## config.mk

```make
export PLATFORM = ihp-sg13g2
export DESIGN_NAME = tx_wr_addr_update_arb_flat
export DESIGN_NICKNAME = d
export VERILOG_FILES = /design/src/rtl/tx_wr_addr_update_arb_if.sv /design/src/rtl/tx_wr_addr_update_arb.sv /design/src/flat_wrapper.sv
export SDC_FILE = /design/constraint.sdc
export NUM_CORES = 1
export LEC_CHECK = 0
export ABC_AREA = 0
export BUFFER_PORTS_ARGS = -buffer_cell sg13g2_buf_1
export CORE_UTILIZATION = 50
export DETAILED_ROUTE_END_ITERATION = 10
export PLACE_DENSITY = 0.78
export SLEW_MARGIN = 20
export SYNTH_ARGS = -nofsm -noshare
export SYNTH_HDL_FRONTEND = slang
export SYNTH_SLANG_ARGS = --single-unit
```

## constraint.sdc

```tcl
create_clock -name clk -period 1.6 [get_ports clk]
set_input_delay 0.08 -clock clk [delete_from_list [all_inputs] [get_ports clk]]
set_output_delay 0.08 -clock clk [all_outputs]
set_load 0.02 [all_outputs]
```

## src/rtl/tx_wr_addr_update_arb_if.sv

```systemverilog
// tx_wr_addr_update_arb_if: valid/ready address-update bus carrying channel index and address value.
interface tx_wr_addr_update_arb_if #(
    parameter int AW  = 10,
    parameter int CHW = 2
);
    logic           upd_valid;
    logic           upd_ready;
    logic [CHW-1:0] upd_ch;
    logic [AW-1:0]  upd_addr;

    modport master (output upd_valid, upd_ch, upd_addr, input upd_ready);
    modport slave  (input upd_valid, upd_ch, upd_addr, output upd_ready);
endinterface

```

## src/rtl/tx_wr_addr_update_arb.sv

```systemverilog
// tx_wr_addr_update_arb: publishes changed per-channel committed write addresses one at a time,
// round-robin among eligible channels, with a per-channel hold-off that coalesces rapid changes.
module tx_wr_addr_update_arb #(
    parameter int NCH     = 4,
    parameter int AW      = 10,
    parameter int CHW     = 2,
    parameter int HOLDOFF = 6
) (
    input  logic                clk,
    input  logic                reset_n,
    input  logic [NCH*AW-1:0]   addr_in,
    input  logic [NCH-1:0]      ch_enable,
    output logic [NCH*AW-1:0]   last_addr_out,
    tx_wr_addr_update_arb_if.master bus
);
    logic [NCH-1:0][AW-1:0] addr_v;
    logic [NCH-1:0][AW-1:0] last_pub;
    logic [NCH-1:0][7:0]    hcnt;
    logic [NCH-1:0]         elig;
    logic [CHW-1:0]         rr_ptr;
    logic [CHW-1:0]         gnt;
    logic [CHW-1:0]         idx;
    logic                   found;
    logic                   free;
    logic                   accept;

    assign addr_v        = addr_in;
    assign last_addr_out = last_pub;
    assign accept        = bus.upd_valid && bus.upd_ready;
    assign free          = !bus.upd_valid || bus.upd_ready;

    // The channel currently on the bus is excluded so a held update is never re-granted.
    always_comb begin
        elig = '0;
        for (int i = 0; i < NCH; i++)
            elig[i] = ch_enable[i] && addr_v[i] != last_pub[i] && hcnt[i] == 8'd0 &&
                      !(bus.upd_valid && bus.upd_ch == CHW'(i));
    end

    always_comb begin
        gnt   = '0;
        idx   = '0;
        found = 1'b0;
        for (int k = 1; k <= NCH; k++) begin
            idx = CHW'((int'(rr_ptr) + k) % NCH);
            if (!found && elig[idx]) begin
                found = 1'b1;
                gnt   = idx;
            end
        end
    end

    always_ff @(posedge clk or negedge reset_n) begin
        if (!reset_n) begin
            bus.upd_valid <= 1'b0;
            bus.upd_ch    <= '0;
            bus.upd_addr  <= '0;
            last_pub      <= '0;
            hcnt          <= '0;
            rr_ptr        <= CHW'(NCH - 1);
        end else begin
            for (int i = 0; i < NCH; i++)
                if (accept && bus.upd_ch == CHW'(i))
                    hcnt[i] <= 8'(HOLDOFF);
                else if (hcnt[i] != 8'd0)
                    hcnt[i] <= hcnt[i] - 8'd1;
            if (free) begin
                bus.upd_valid <= found;
                if (found) begin
                    bus.upd_ch    <= gnt;
                    bus.upd_addr  <= addr_v[gnt];
                    last_pub[gnt] <= addr_v[gnt];
                    rr_ptr        <= gnt;
                end
            end
        end
    end
endmodule
```

## src/flat_wrapper.sv

```systemverilog
// flat-port wrapper written by rule: the top's interface ports become plain ports
module tx_wr_addr_update_arb_flat 
#(
    parameter int NCH     = 4,
    parameter int AW      = 10,
    parameter int CHW     = 2,
    parameter int HOLDOFF = 6
)
  (clk, reset_n, addr_in, ch_enable, last_addr_out, bus_upd_valid, bus_upd_ch, bus_upd_addr, bus_upd_ready);
  tx_wr_addr_update_arb_if #(.AW(AW), .CHW(CHW)) bus_i ();
  input  logic clk;
  input  logic reset_n;
  input  logic [NCH*AW-1:0] addr_in;
  input  logic [NCH-1:0] ch_enable;
  output logic [NCH*AW-1:0] last_addr_out;
  output wire logic [$bits(bus_i.upd_valid)-1:0] bus_upd_valid;
  output wire logic [$bits(bus_i.upd_ch)-1:0] bus_upd_ch;
  output wire logic [$bits(bus_i.upd_addr)-1:0] bus_upd_addr;
  input wire logic [$bits(bus_i.upd_ready)-1:0] bus_upd_ready;
  assign bus_upd_valid = bus_i.upd_valid;
  assign bus_upd_ch = bus_i.upd_ch;
  assign bus_upd_addr = bus_i.upd_addr;
  assign bus_i.upd_ready = bus_upd_ready;
  tx_wr_addr_update_arb #(.NCH(NCH), .AW(AW), .CHW(CHW), .HOLDOFF(HOLDOFF)) u_core (.clk(clk), .reset_n(reset_n), .addr_in(addr_in), .ch_enable(ch_enable), .last_addr_out(last_addr_out), .bus(bus_i));
endmodule
```

# ---- After elaboration in Yosys (flattened, before gate mapping)
# Cells that the tools add are included.
dict set report word_totals {
  ff_bits 87
  latchBits 0
  ramBits 0
  rom_bits 0
  in_bits 47
  out_inout_bits 53
  elab_cells 110
  mem_count 0
}
dict set report op_classes {
  n_addsub 8
  n_mul 0
  div_mod_pow 0
  n_lt_le_gt_ge 6
  eq_ne 7
  n_shift 0
  muxes 29
  bitwise_logic 0
  n_reduce_logical 48
}
# cell n
set ops {}
lappend ops {{8-bit two-way mux} 8}
lappend ops {{40-bit bitwise mux} 1}
lappend ops {{10-bit inequality test} 4}
lappend ops {{8-bit zero test} 4}
lappend ops {{8-bit nonzero test} 4}
lappend ops {{8-bit by 1-bit subtractor with 8-bit output (second input constant)} 4}
lappend ops {{1-bit logical AND} 25}
lappend ops {{10-bit binary-select mux with 2-bit select} 1}
lappend ops {{10-bit demux with 2-bit select} 1}
lappend ops {{10-bit two-way mux} 2}
lappend ops {{2-bit by 3-bit less-than comparator with 1-bit output (second input constant)} 5}
lappend ops {{1-bit binary-select mux with 2-bit select} 4}
lappend ops {{1-bit zero test} 8}
lappend ops {{1-bit two-way mux} 8}
lappend ops {{2-bit two-way mux} 4}
lappend ops {{2-bit nonzero test} 4}
lappend ops {{2-bit by 1-bit adder with 2-bit output (second input constant)} 2}
lappend ops {{2-bit adder (second input constant)} 2}
lappend ops {{2-bit equality test (second input constant)} 2}
lappend ops {{2-bit by 1-bit equality test with 1-bit output (second input constant)} 1}
lappend ops {{2-bit by 1-bit greater-or-equal comparator with 1-bit output (second input constant)} 1}
lappend ops {{2-bit zero test} 1}
lappend ops {{2-bit AND reduction} 1}
lappend ops {{1-bit logical OR} 1}

# ---- Depth between registers and ports, before layout
# Gate-level depths: netlist (run 1).
dict set report logic_depth {
  ltp_word 21
  depth_mapped 11
  mapped_depth_nobuf 8
}

# ---- Worst setup path after synthesis (run 1)
# No wires, ideal clock.
dict set report synth_path {
  kind {reg2reg}
  startpoint {register u_core.last_pub, in the netlist u_core.last_addr_out[10]}
  endpoint {register u_core.last_pub, in the netlist u_core.last_addr_out[2]}
  setup_time_ns 0.122
  arrival_time_ns 1.578
  required_time_ns 1.478
  path_slack_ns -0.100
  stages_incl_launch_ff 11
  path_buffers 2
  period_less_slack_ns 1.700
  cell_sequence {dfrbpq_1 -> xnor2_1 -> nand4_1 -> or4_1 -> and3_1 -> o21ai_1 -> and3_1 -> buf_1 -> nor2b_1 -> buf_2 -> mux2_1}
}
dict set report synth_via {
  elab_chain_len 21
  word_cells_on_any_way 35
  classes_between {order compare (2); eq/ne (1); mux (21); reduce/logical (11)}
}
# item line_no
set synth_rtl {}
lappend synth_rtl {{start: declaration} tx_wr_addr_update_arb.sv:17} ;# logic [NCH-1:0][AW-1:0] last_pub;
lappend synth_rtl {{start signal: indexed assignment} tx_wr_addr_update_arb.sv:72} ;# last_pub[gnt] <= addr_v[gnt];
lappend synth_rtl {{10-bit inequality test *} tx_wr_addr_update_arb.sv:36} ;# elig[i] = ch_enable[i] && addr_v[i] != last_pub[i] && hcnt[i] == 8'd0 &&
lappend synth_rtl {{1-bit logical AND * (3 in series)} tx_wr_addr_update_arb.sv:36}
lappend synth_rtl {{1-bit binary-select mux with 2-bit select} tx_wr_addr_update_arb.sv:46} ;# if (!found && elig[idx]) begin
lappend synth_rtl {{1-bit two-way mux (not written as such)} tx_wr_addr_update_arb.sv:46}
lappend synth_rtl {{1-bit two-way mux} tx_wr_addr_update_arb.sv:46}
lappend synth_rtl {{1-bit zero test} tx_wr_addr_update_arb.sv:46}
lappend synth_rtl {{1-bit logical AND} tx_wr_addr_update_arb.sv:46}
lappend synth_rtl {{1-bit two-way mux} tx_wr_addr_update_arb.sv:46}
lappend synth_rtl {{(+3 left out)} --}
lappend synth_rtl {{1-bit zero test} tx_wr_addr_update_arb.sv:46}
lappend synth_rtl {{1-bit logical AND} tx_wr_addr_update_arb.sv:46}
lappend synth_rtl {{2-bit two-way mux} tx_wr_addr_update_arb.sv:46}
lappend synth_rtl {{2-bit by 3-bit less-than comparator with 1-bit output (not written as such) / 2-bit by 1-bit greater-or-equal comparator with 1-bit output (equally long branches)} tx_wr_addr_update_arb.sv:72}
lappend synth_rtl {{1-bit logical AND (not written as such)} tx_wr_addr_update_arb.sv:72}
lappend synth_rtl {{10-bit two-way mux (not written as such)} tx_wr_addr_update_arb.sv:72}
lappend synth_rtl {{10-bit demux with 2-bit select} tx_wr_addr_update_arb.sv:72}
lappend synth_rtl {{40-bit bitwise mux} tx_wr_addr_update_arb.sv:72}
# Mark *: on every way between the ends. The rest lies on a longest branch, timed or not. The select of a mux whose other input is x is not followed.
# A chain may end at the register's enable or synchronous reset.

# ---- Worst setup path in the final report (run 1)
dict set report layout_path {
  startpoint {register u_core.last_pub, in the netlist u_core.last_addr_out[17]}
  endpoint {register, netlist name u_core.bus.upd_addr[8]}
}
dict set report layout_via {
  elab_chain_len 18
  word_cells_on_any_way 29
  classes_between {eq/ne (1); mux (18); reduce/logical (10)}
}
# item line_no
set layout_rtl {}
lappend layout_rtl {{10-bit inequality test *} tx_wr_addr_update_arb.sv:36}
lappend layout_rtl {{1-bit logical AND * (3 in series)} tx_wr_addr_update_arb.sv:36}
lappend layout_rtl {{1-bit binary-select mux with 2-bit select} tx_wr_addr_update_arb.sv:46}
lappend layout_rtl {{1-bit two-way mux (not written as such)} tx_wr_addr_update_arb.sv:46}
lappend layout_rtl {{1-bit two-way mux} tx_wr_addr_update_arb.sv:46}
lappend layout_rtl {{1-bit zero test} tx_wr_addr_update_arb.sv:46}
lappend layout_rtl {{1-bit logical AND} tx_wr_addr_update_arb.sv:46}
lappend layout_rtl {{1-bit two-way mux} tx_wr_addr_update_arb.sv:46}
lappend layout_rtl {{1-bit zero test} tx_wr_addr_update_arb.sv:46}
lappend layout_rtl {{1-bit logical AND} tx_wr_addr_update_arb.sv:46}
lappend layout_rtl {{1-bit two-way mux} tx_wr_addr_update_arb.sv:46}
lappend layout_rtl {{1-bit zero test} tx_wr_addr_update_arb.sv:46}
lappend layout_rtl {{1-bit logical AND} tx_wr_addr_update_arb.sv:46}
lappend layout_rtl {{2-bit two-way mux} tx_wr_addr_update_arb.sv:46}
lappend layout_rtl {{10-bit binary-select mux with 2-bit select} tx_wr_addr_update_arb.sv:71} ;# bus.upd_addr <= addr_v[gnt];
lappend layout_rtl {{10-bit two-way mux (not written as such)} tx_wr_addr_update_arb.sv:71}
# Marks and branches as above.

==> results.yml, run 1 <==
cts:
  cts_max_path_buffers: 2
  tritoncts: "done"
  path_clk_slew_ns: 0.04
  clock_sink_count: 87
  cts-htree-levels: 4
  clock_latency_ns: 0.34
  root_buffer: "buf_4"
  number_of_buffers_created_by_cts: 17
timing:
  drv_fanout: 1
  post-route-period-util: 1.19
  final_period_minus_worst_setup_slack_ns: 1.90
  finalHoldViolCount: 0
  clock.fmax_ghz: 0.525
  worst-slew-pin-transition_ns: 0.489
  clock-skew-final_ns: 0.00630
  max_slew_margin: 0.805
  setup_viol: 50
  rsz_0062_raised_after_global_routing: "true"
  final_layout_setup_total_negative_slack_ns: -10.51
  finalMaxSlewViolations: 0
  final_critical_path_setup_slack_ns: -0.303
worst_setup_path:
  required_ns: 1.81
  r2r-start: "u_core.last_addr_out[17]"
  worst_setup_path_end_kind: "register"
  ff2ff_setup_slack_ns: -0.30
  critPathLaunchType: "register"
  critPathLaunch: "u_core.last_addr_out[17]"
  critPathKind: "reg2reg"
  critPathMaxFanout: 6
  worst_ep_arrival_time_ns: 2.11
place:
  dp_hpwl_um: 15100
  finalWeightedCongestion: 0.568
  dp_cells: 673
  portBuffers: 99
global_routing:
  grtUsagemetal3: 0.149
  grt_pass1_wl_um: 29300
  gr-usage-metal2: 0.253
  groute.usage.overall: 0.0984
  total_global_routing_overflow: 0
  pin_count_of_the_biggest_net_entering_global_routing: 17
  grt.metal4_usage: 0.00420
  antenna_violations_before_repair: 0
  grt_busiest_layer: "Metal2"
  grt_pass1_vias: 4433
final_layout:
  final_cell_mix: "281 x buf_1, 79 x dfrbpq_1, 41 x mux2_1"
  most_frequent_standard_cell_in_the_layout_excluding_fill_and_tap_cells: "buf_1"
  nets: 765
  nFillCells: 692
  multiInputGateArea_mm2: 0.00358
  antennaDiodeCount: 0
  layout.cells.non_filler: 731
  seqCellArea_mm2: 0.00428
  final_layout_size_suffix_gt1_frac: 0.0999
  flow.area_growth_from_synthesis_pct: 36.1
pwr:
  comb_power_share: 0.256
  static-leakage-power_uw: 0.381
  worst_ir_drop_vdd_v: 0.0109
  power.density_mw_per_mm2: 690
  p_switching_uw: 1890
  p_sw_frac: 0.253
  cell_internal_pwr_uw: 5600
  power.sequential.fraction: 0.556
  clock_power_share: 0.188
detailed_routing:
  post-route-drc-count: 0
  antenna_left: 0
  via_count: 4390
  drt_first_iter_violations: 293
  drt_first_pass_iters: 5
  wl_per_cell_um: 26.0
  drt_wl_total_um: 19000
  vias_per_cell: 6.01
floorplanning:
  n_tap_cell: 0
  core_region_area_mm2: 0.0157
  overall_die_area_mm2: 0.0260
  die_x_um: 161
  ioPinCount: 100
  die_height_um: 161
  starting_utilization_of_the_core_area: 0.509
  placementRows: 33
yosys:
  yosys_warnings: 1
  yosys_most_used_dff: "dfrbpq_1"
  syn-mean-instance-area_um2: 19.6
  syn-num-nets: 455
  synth-seq-area-share: 0.534
  yosys_register_bits: 87
  synth_area_mm2: 0.00798
  library_cells_used_by_synthesis: 34
  synth_cells: 408
outcome:
  outcome: "complete, but fails checks"
  failed_checks: "fanout limit, setup timing"
worst_hold_path:
  min_path_type: "in2reg"
  min_from: "addr_in[38]"
job:
  maxCapViolCount: 0
stage by stage:
| stage | power [uW] | setup WS [ns] | utilization | hold WS (ns) | cell area (um^2) |
|---|---|---|---|---|---|
| 6_report | 7500 | -0.303 | 0.693 | 0.0350 | 10900 |
| 5_1_grt | 7860 | -0.384 | 0.693 | 0.0156 | 10900 |
| 4_1_cts | 7460 | -0.228 | 0.685 | 0.0184 | 10700 |
| 3_5_place_dp | 6010 | -0.262 | 0.638 | 0.283 | 10000 |
| 3_3_place_gp | 5900 | -0.221 | 0.638 | 0.277 | 10000 |
| 2_1_floorplan | 5220 | -0.0664 | - | 0.177 | 8050 |
path summary, 6_finish.rpt:
check,depth (start not counted),endpoint
setup / recovery,11,u_core.bus.upd_addr[8]
hold / removal,3,u_core.last_addr_out[38]
setup reg to reg,11,u_core.bus.upd_addr[8]
hold reg to reg,2,u_core.hcnt[31]
max in group asynchronous,3,u_core.hcnt[12]
min in group asynchronous,2,u_core.last_addr_out[0]
area by class of cell:
cell class | count | share of cell area
flip-flops and latches | 87 | 0.394
multi-input cells | 294 | 0.330
repair buffers | 309 | 0.228
clock buffers | 23 | 0.0401
clock inverters | 9 | 0.00451
inverters | 9 | 0.00451
power groups by stage:
stage	registers, uW	logic [uW]	clock network, uW
after floorplan	4330	889	0
after global placement	4180	1720	0
after detailed placement	4200	1820	0
after CTS	4170	1870	1420
after global routing	4230	2120	1510
final	4170	1920	1410
registers in the layout (all words and copies together), names as in the netlist:
signal                flops
u_core.bus.upd_addr      10
u_core.bus.upd_ch         2
u_core.last_addr_out     40
u_core.bus.upd_valid      1
u_core.rr_ptr             2
u_core.hcnt              32
what timing repair did:
| item | in CTS | in global routing |
|---|---|---|
| setup buffers | 12 | 16 |
| hold buffers | 3 | 0 |
| gates resized for setup | 17 | 11 |
| endpoints found under the hold margin | 3 | 0 |
| pin swaps | 23 | 18 |
| setup endpoints to repair | 50 | 54 |
cell families after synthesis:
kind of cell	count (synthesis)	synth area share
buffers and inverters	27	0.0264
AOI/OAI and AO/OA	57	0.0827
and+or+nand+nor	148	0.176
xor gates and xnor gates	48	0.0873
muxes	41	0.0932
DFF	87	0.534
routing by layer:
layer / vias up / wire, um
Metal5: - / 0
Metal4: 0 / 1110
Metal3: 171 / 8040
Metal2: 2031 / 9850
Metal1: 2188 / -
worst max-delay path, cell delays in order, from the launching register on:
cell and delay [ns]:
dfrbpq_2 0.20, xnor2_1 0.09, nand4_1 0.18, or4_1 0.24, and3_1 0.11, o21ai_1 0.11, buf_1 0.10, nand3_1 0.14
buf_8 0.13, buf_8 0.08, a221oi_1 0.28, nor3_1 0.10
synth_stat cells, drive strengths merged, types with 2 or more instances:
cell type | n | area, um^2
nand2b | 6 | 54.4
or4 | 6 | 87.1
nand2 | 19 | 138
nor3 | 25 | 234
a221oi | 23 | 334
nand3b | 6 | 76.2
nor2 | 35 | 258
or3 | 6 | 76.2
and3 | 5 | 63.5
nor2b | 2 | 18.1
buf | 18 | 161
xor2 | 21 | 305
dfrbpq | 87 | 4260
o21ai | 12 | 109
and2 | 7 | 63.5
nand4 | 8 | 87.1
a21oi | 17 | 160
a22oi | 3 | 32.5
a21o | 2 | 25.4
or2 | 7 | 63.5
xnor2 | 27 | 392
mux2 | 41 | 744
inv | 9 | 49.0
nand3 | 6 | 54.4
nor4 | 9 | 120
(Power assumes the default switching activity.)
==> run 2, diff against run 1 <==
--- a/config.mk
+++ b/config.mk
@@ -10,6 +10,7 @@
 export CORE_UTILIZATION = 50
 export DETAILED_ROUTE_END_ITERATION = 10
 export PLACE_DENSITY = 0.78
+export RECOVER_POWER = 100
 export SLEW_MARGIN = 20
 export SYNTH_ARGS = -nofsm -noshare
 export SYNTH_HDL_FRONTEND = slang
==> run 2 against run 1 <==
Compared with the run above: the run still ends with fanout limit, setup timing unresolved; via count is essentially flat; worst hold slack better by 0.0035 ns; power hardly changed.
==> results.yml, run 2 (synthesis results as in run 1) <==
final_layout:
  post-route-util: 0.692
  nFillCells: 694
  finish.instance_area_mm2: 0.0109
  flow.area_growth_from_synthesis_pct: 36.1
  final_cell_mix: "282 x buf_1, 81 x dfrbpq_1, 41 x mux2_1"
  antennaDiodeCount: 0
  seqCellArea_mm2: 0.00427
  multiInputGateArea_mm2: 0.00358
  final_layout_size_suffix_gt1_frac: 0.0958
  layout.cells.non_filler: 731
  largest_register_ffs: 40
  nets: 765
  most_frequent_standard_cell_in_the_layout_excluding_fill_and_tap_cells: "buf_1"
worst_setup_path:
  critPathKind: "reg2reg"
  critical-path-max-stage-delay_ns: 0.28
  cp_slowest_cell: "a221oi_1"
  r2r-start: "u_core.last_addr_out[19]"
  required_ns: 1.80
  critPathBufInv: 3
  worst_setup_path_end_kind: "register"
  critPathLaunch: "u_core.last_addr_out[19]"
  worst_ep_arrival_time_ns: 2.13
  path_cells: "xnor2_1 > nand4_1 > or4_1 > and3_1 > o21ai_1 > buf_1 > nand3_1 > buf_8 > buf_8 > a221oi_1 > nor3_1"
  critPathMostFrequentCell: "buf_8"
  critPathLaunchType: "register"
  critPathMaxFanout: 6
  gate_family_responsible_for_the_most_delay_along_the_worst_path: "simple AND/OR/NAND/NOR gates"
floorplanning:
  die_x_um: 161
  ioPinCount: 100
  core_region_area_mm2: 0.0157
  placementRows: 33
  n_tap_cell: 0
  overall_die_area_mm2: 0.0260
  starting_utilization_of_the_core_area: 0.509
  die_height_um: 161
cts:
  cts_max_path_buffers: 2
  tritoncts: "done"
  clock_latency_ns: 0.33
  path_clk_slew_ns: 0.04
  root_buffer: "buf_4"
  clock_sink_count: 87
  number_of_buffers_created_by_cts: 17
  cts-htree-levels: 4
timing:
  worst-slew-pin-transition_ns: 0.490
  setup_viol: 50
  clock-skew-final_ns: 0.00557
  rsz_0062_raised_after_global_routing: "true"
  drv_fanout: 1
  final_layout_setup_total_negative_slack_ns: -10.88
  final_critical_path_setup_slack_ns: -0.325
  max_slew_margin: 0.805
  clock.fmax_ghz: 0.519
  post-route-period-util: 1.20
  finalHoldViolCount: 0
  finalMaxSlewViolations: 0
  final_period_minus_worst_setup_slack_ns: 1.92
global_routing:
  pin_count_of_the_biggest_net_entering_global_routing: 17
  antenna_violations_before_repair: 0
  grt_pass1_vias: 4433
  groute.usage.overall: 0.0984
  total_global_routing_overflow: 0
  grt_pass1_wl_um: 29300
pwr:
  worst_ir_drop_vdd_v: 0.0109
  static-leakage-power_uw: 0.381
  power.density_mw_per_mm2: 690
place:
  dp_cells: 673
  detailed_place.area_mm2: 0.0100
  dp_hpwl_um: 15100
  portBuffers: 99
  finalWeightedCongestion: 0.568
worst_hold_path:
  min_from: "addr_in[38]"
  min_path_type: "in2reg"
detailed_routing:
  drt_wl_total_um: 19000
  route.metal3.wl_um: 8040
  vias_per_cell: 6.01
  post-route-drc-count: 0
  drt-metal2-wl_um: 9850
  top_layer_used: "Metal4"
  via_count: 4393
  wl_per_cell_um: 26.0
  antenna_left: 0
  route.metal4.wl_um: 1120
  drt_first_iter_violations: 306
  drt_first_pass_iters: 5
job:
  maxCapViolCount: 0
outcome:
  failed_checks: "fanout limit, setup timing"
  outcome: "complete, but fails checks"
run 2: cell count changes in the layout (fill, tap and decap cells not counted):
| cell | previous run | this run |
|---|---|---|
| buf_2 | 17 | 16 |
| dfrbpq_1 | 79 | 81 |
| buf_1 | 281 | 282 |
| dfrbpq_2 | 8 | 6 |
run 2: timing repair:
action                                 in CTS  in global routing
endpoints found under the hold margin       3                  0
gates resized for setup                    17                 11
pin swaps                                  23                 18
setup endpoints to repair                  50                 54
setup buffers                              12                 16
hold buffers                                3                  0
run 2: layout make-up:
class | count | share of cell area
flip-flops and latches | 87 | 0.393
multi-input cells | 294 | 0.330
repair buffers | 309 | 0.228
clock buffers | 23 | 0.0401
clock inverters | 9 | 0.00451
inverters | 9 | 0.00451
run 2: metal layers:
metal,vias up,global-route usage
Metal5,-,0
Metal3,176,0.149
Metal2,2028,0.253
Metal4,0,0.00420
Metal1,2189,-
run 2: power by group:
part           switching (uW)  total [uW]  internal (uW)
Sequential                283        4170           3890
Combinational            1020        1920            901
Clock                     591        1400            813
Total                    1890        7490           5600
run 2: path summary, 6_finish.rpt:
path,to,slack [ns],depth (start not counted)
worst max-delay path,u_core.bus.upd_addr[8],-0.32,11
worst min-delay path,u_core.last_addr_out[38],0.04,3
worst max register to register,u_core.bus.upd_addr[8],-0.32,11
worst min register to register,u_core.hcnt[31],0.30,2
max in group asynchronous,u_core.hcnt[12],1.05,3
min in group asynchronous,u_core.last_addr_out[13],0.19,2
run 2: worst reg2reg max path, stage by stage (launching register included):
cell and delay [ns]:
dfrbpq_1 0.20, xnor2_1 0.10, nand4_1 0.18, or4_1 0.26
and3_1 0.11, o21ai_1 0.11, buf_1 0.10, nand3_1 0.14
buf_8 0.13, buf_8 0.08, a221oi_1 0.28, nor3_1 0.10
run 2: metrics by stage:
stage | setup WS [ns] | hold WS [ns] | total power (uW)
after floorplan | -0.0664 | 0.177 | 5220
after global placement | -0.221 | 0.277 | 5900
after detailed placement | -0.262 | 0.283 | 6010
after CTS | -0.228 | 0.0184 | 7460
after global routing | -0.384 | 0.0156 | 7860
final | -0.325 | 0.0386 | 7490
==> run 3, diff against run 2 <==
--- a/config.mk
+++ b/config.mk
@@ -5,12 +5,12 @@
 export SDC_FILE = /design/constraint.sdc
 export NUM_CORES = 1
 export LEC_CHECK = 0
-export ABC_AREA = 0
 export BUFFER_PORTS_ARGS = -buffer_cell sg13g2_buf_1
 export CORE_UTILIZATION = 50
 export DETAILED_ROUTE_END_ITERATION = 10
 export PLACE_DENSITY = 0.78
 export RECOVER_POWER = 100
+export SKIP_CTS_REPAIR_TIMING = 1
 export SLEW_MARGIN = 20
 export SYNTH_ARGS = -nofsm -noshare
 export SYNTH_HDL_FRONTEND = slang
==> run 3 against run 2 <==
Compared with the run above: the run still ends with fanout limit, setup timing unresolved; critical path depth unchanged; non-clock buffer count decreased by 8; sequential cell count unchanged; combinational power about the same; critical path type unchanged; global-route usage decreased by 0.18 points; sequential share of layout area about the same; register-to-register slack about the same; utilization increased by 0.069 points.
==> results.yml, run 3 (synthesis results as in run 1) <==
cts:
  tritoncts: "done"
  cts-htree-levels: 4
  cts_max_path_buffers: 2
  number_of_buffers_created_by_cts: 17
  root_buffer: "buf_4"
  path_clk_slew_ns: 0.04
  clock_sink_count: 87
  clock_latency_ns: 0.34
final_layout:
  post-route-util: 0.693
  largest_register_ffs: 40
  seqCellArea_mm2: 0.00428
  nFillCells: 696
  most_frequent_standard_cell_in_the_layout_excluding_fill_and_tap_cells: "buf_1"
  final_layout_size_suffix_gt1_frac: 0.101
  nets: 757
  final_cell_mix: "275 x buf_1, 77 x dfrbpq_1, 41 x mux2_1"
  multiInputGateArea_mm2: 0.00359
  antennaDiodeCount: 0
  finish.instance_area_mm2: 0.0109
  flow.area_growth_from_synthesis_pct: 36.2
worst_setup_path:
  critPathMaxFanout: 8
  r2r-start: "u_core.last_addr_out[23]"
  cp_slowest_cell: "a221oi_1"
  worst_ep_arrival_time_ns: 2.14
  ff2ff_setup_slack_ns: -0.33
  r2r_cells: 11
  path_cells: "xor2_1 > nor4_2 > nand4_1 > buf_2 > a221oi_1 > o21ai_1 > and3_2 > buf_2 > buf_1 > a221oi_1 > nor3_2"
  critPathBufInv: 3
  gate_family_responsible_for_the_most_delay_along_the_worst_path: "simple AND/OR/NAND/NOR gates"
  required_ns: 1.81
  critPathKind: "reg2reg"
  critical-path-max-stage-delay_ns: 0.22
  regToRegEndpoint: "u_core.bus.upd_addr[5]"
  worst_setup_path_end_kind: "register"
  critPathLaunchType: "register"
worst_hold_path:
  hold-path-cell-count: 3
  min_path_type: "in2reg"
  min_from: "addr_in[38]"
  hold_end: "u_core.last_addr_out[38]"
global_routing:
  pin_count_of_the_biggest_net_entering_global_routing: 17
  gr-usage-metal2: 0.245
  grt_pass1_vias: 4397
  grt_busiest_layer: "Metal2"
  grt.metal4_usage: 0.00472
  grtUsagemetal3: 0.149
  groute.usage.overall: 0.0966
  total_global_routing_overflow: 0
  grt_pass1_wl_um: 28800
  antenna_violations_before_repair: 0
place:
  pre_cts_slack_ns: -0.262
  dp_hpwl_um: 15100
  finalWeightedCongestion: 0.568
  detailed_place.area_mm2: 0.0100
  portBuffers: 99
floorplanning:
  overall_die_area_mm2: 0.0260
  die_x_um: 161
  starting_utilization_of_the_core_area: 0.509
  ioPinCount: 100
  core_region_area_mm2: 0.0157
  n_tap_cell: 0
  placementRows: 33
  die_height_um: 161
timing:
  worst-slew-pin-transition_ns: 0.477
  clock-skew-final_ns: 0.00634
  max_slew_margin: 0.810
  clock.fmax_ghz: 0.518
  rsz_0062_raised_after_global_routing: "true"
  drv_fanout: 1
  setup_viol: 52
  final_critical_path_setup_slack_ns: -0.330
  final_period_minus_worst_setup_slack_ns: 1.93
  finalHoldViolCount: 0
  finalMaxSlewViolations: 0
  post-route-period-util: 1.21
outcome:
  outcome: "complete, but fails checks"
  failed_checks: "fanout limit, setup timing"
pwr:
  power.density_mw_per_mm2: 690
  static-leakage-power_uw: 0.382
  worst_ir_drop_vdd_v: 0.0163
detailed_routing:
  wl_per_cell_um: 26.9
  drt_first_iter_violations: 414
  via_count: 4362
  drt_first_pass_iters: 5
  antenna_left: 0
  vias_per_cell: 6.03
  drt_wl_total_um: 19500
  post-route-drc-count: 0
job:
  maxCapViolCount: 0
[run 3: cell count changes in the layout (fill, tap and decap cells not counted), sizes merged]
cell / previous run / this run
buf: 329 / 321
[run 3: worst max path at each step]
| stage | slack, ns | cells after the start | endpoint | startpoint |
|---|---|---|---|---|
| floorplan | -0.07 | 10 | u_core.last_addr_out[35] | u_core.hcnt[27] |
| global placement | -0.22 | 11 | u_core.bus.upd_addr[5] | u_core.last_addr_out[17] |
| CTS | -0.26 | 11 | u_core.bus.upd_addr[8] | u_core.last_addr_out[17] |
| detailed placement | -0.26 | 9 | u_core.last_addr_out[0] | u_core.last_addr_out[17] |
| global route | -0.47 | 11 | u_core.bus.upd_addr[9] | u_core.last_addr_out[23] |
| finish | -0.33 | 11 | u_core.bus.upd_addr[5] | u_core.last_addr_out[23] |
[run 3: through the flow]
stage	power, uW	setup TNS [ns]	instances	hold slack [ns]
after floorplan	5220	-1.31	408	0.177
after CTS	7410	-10.63	705	-0.0342
final	7510	-13.80	723	0.0371
after global routing	7870	-19.70	723	0.0163
after global placement	5900	-8.92	673	0.277
after detailed placement	6010	-10.14	673	0.283
[run 3: layout make-up]
type | instances | share of cell area
Clock buffer | 23 | 0.0401
Clock inverter | 9 | 0.00451
Inverter | 9 | 0.00451
Timing Repair Buffer | 301 | 0.227
Multi-Input combinational cell | 294 | 0.330
Sequential cell | 87 | 0.394
[run 3: layer usage]
layer	part of all wire	wire length [um]
Metal4	0.052	1010
Metal3	0.42	8130
Metal5	0	0
Metal2	0.53	10300
[run 3: worst min-delay path, cell delays in order]
cell    delay, ns
buf_1        0.07
buf_1        0.08
mux2_1       0.11
[run 3: power by group]
part	total [uW]	switching, uW	internal, uW
Combinational	1920	1020	895
Sequential	4180	289	3890
Clock	1400	591	813
Total	7510	1900	5600
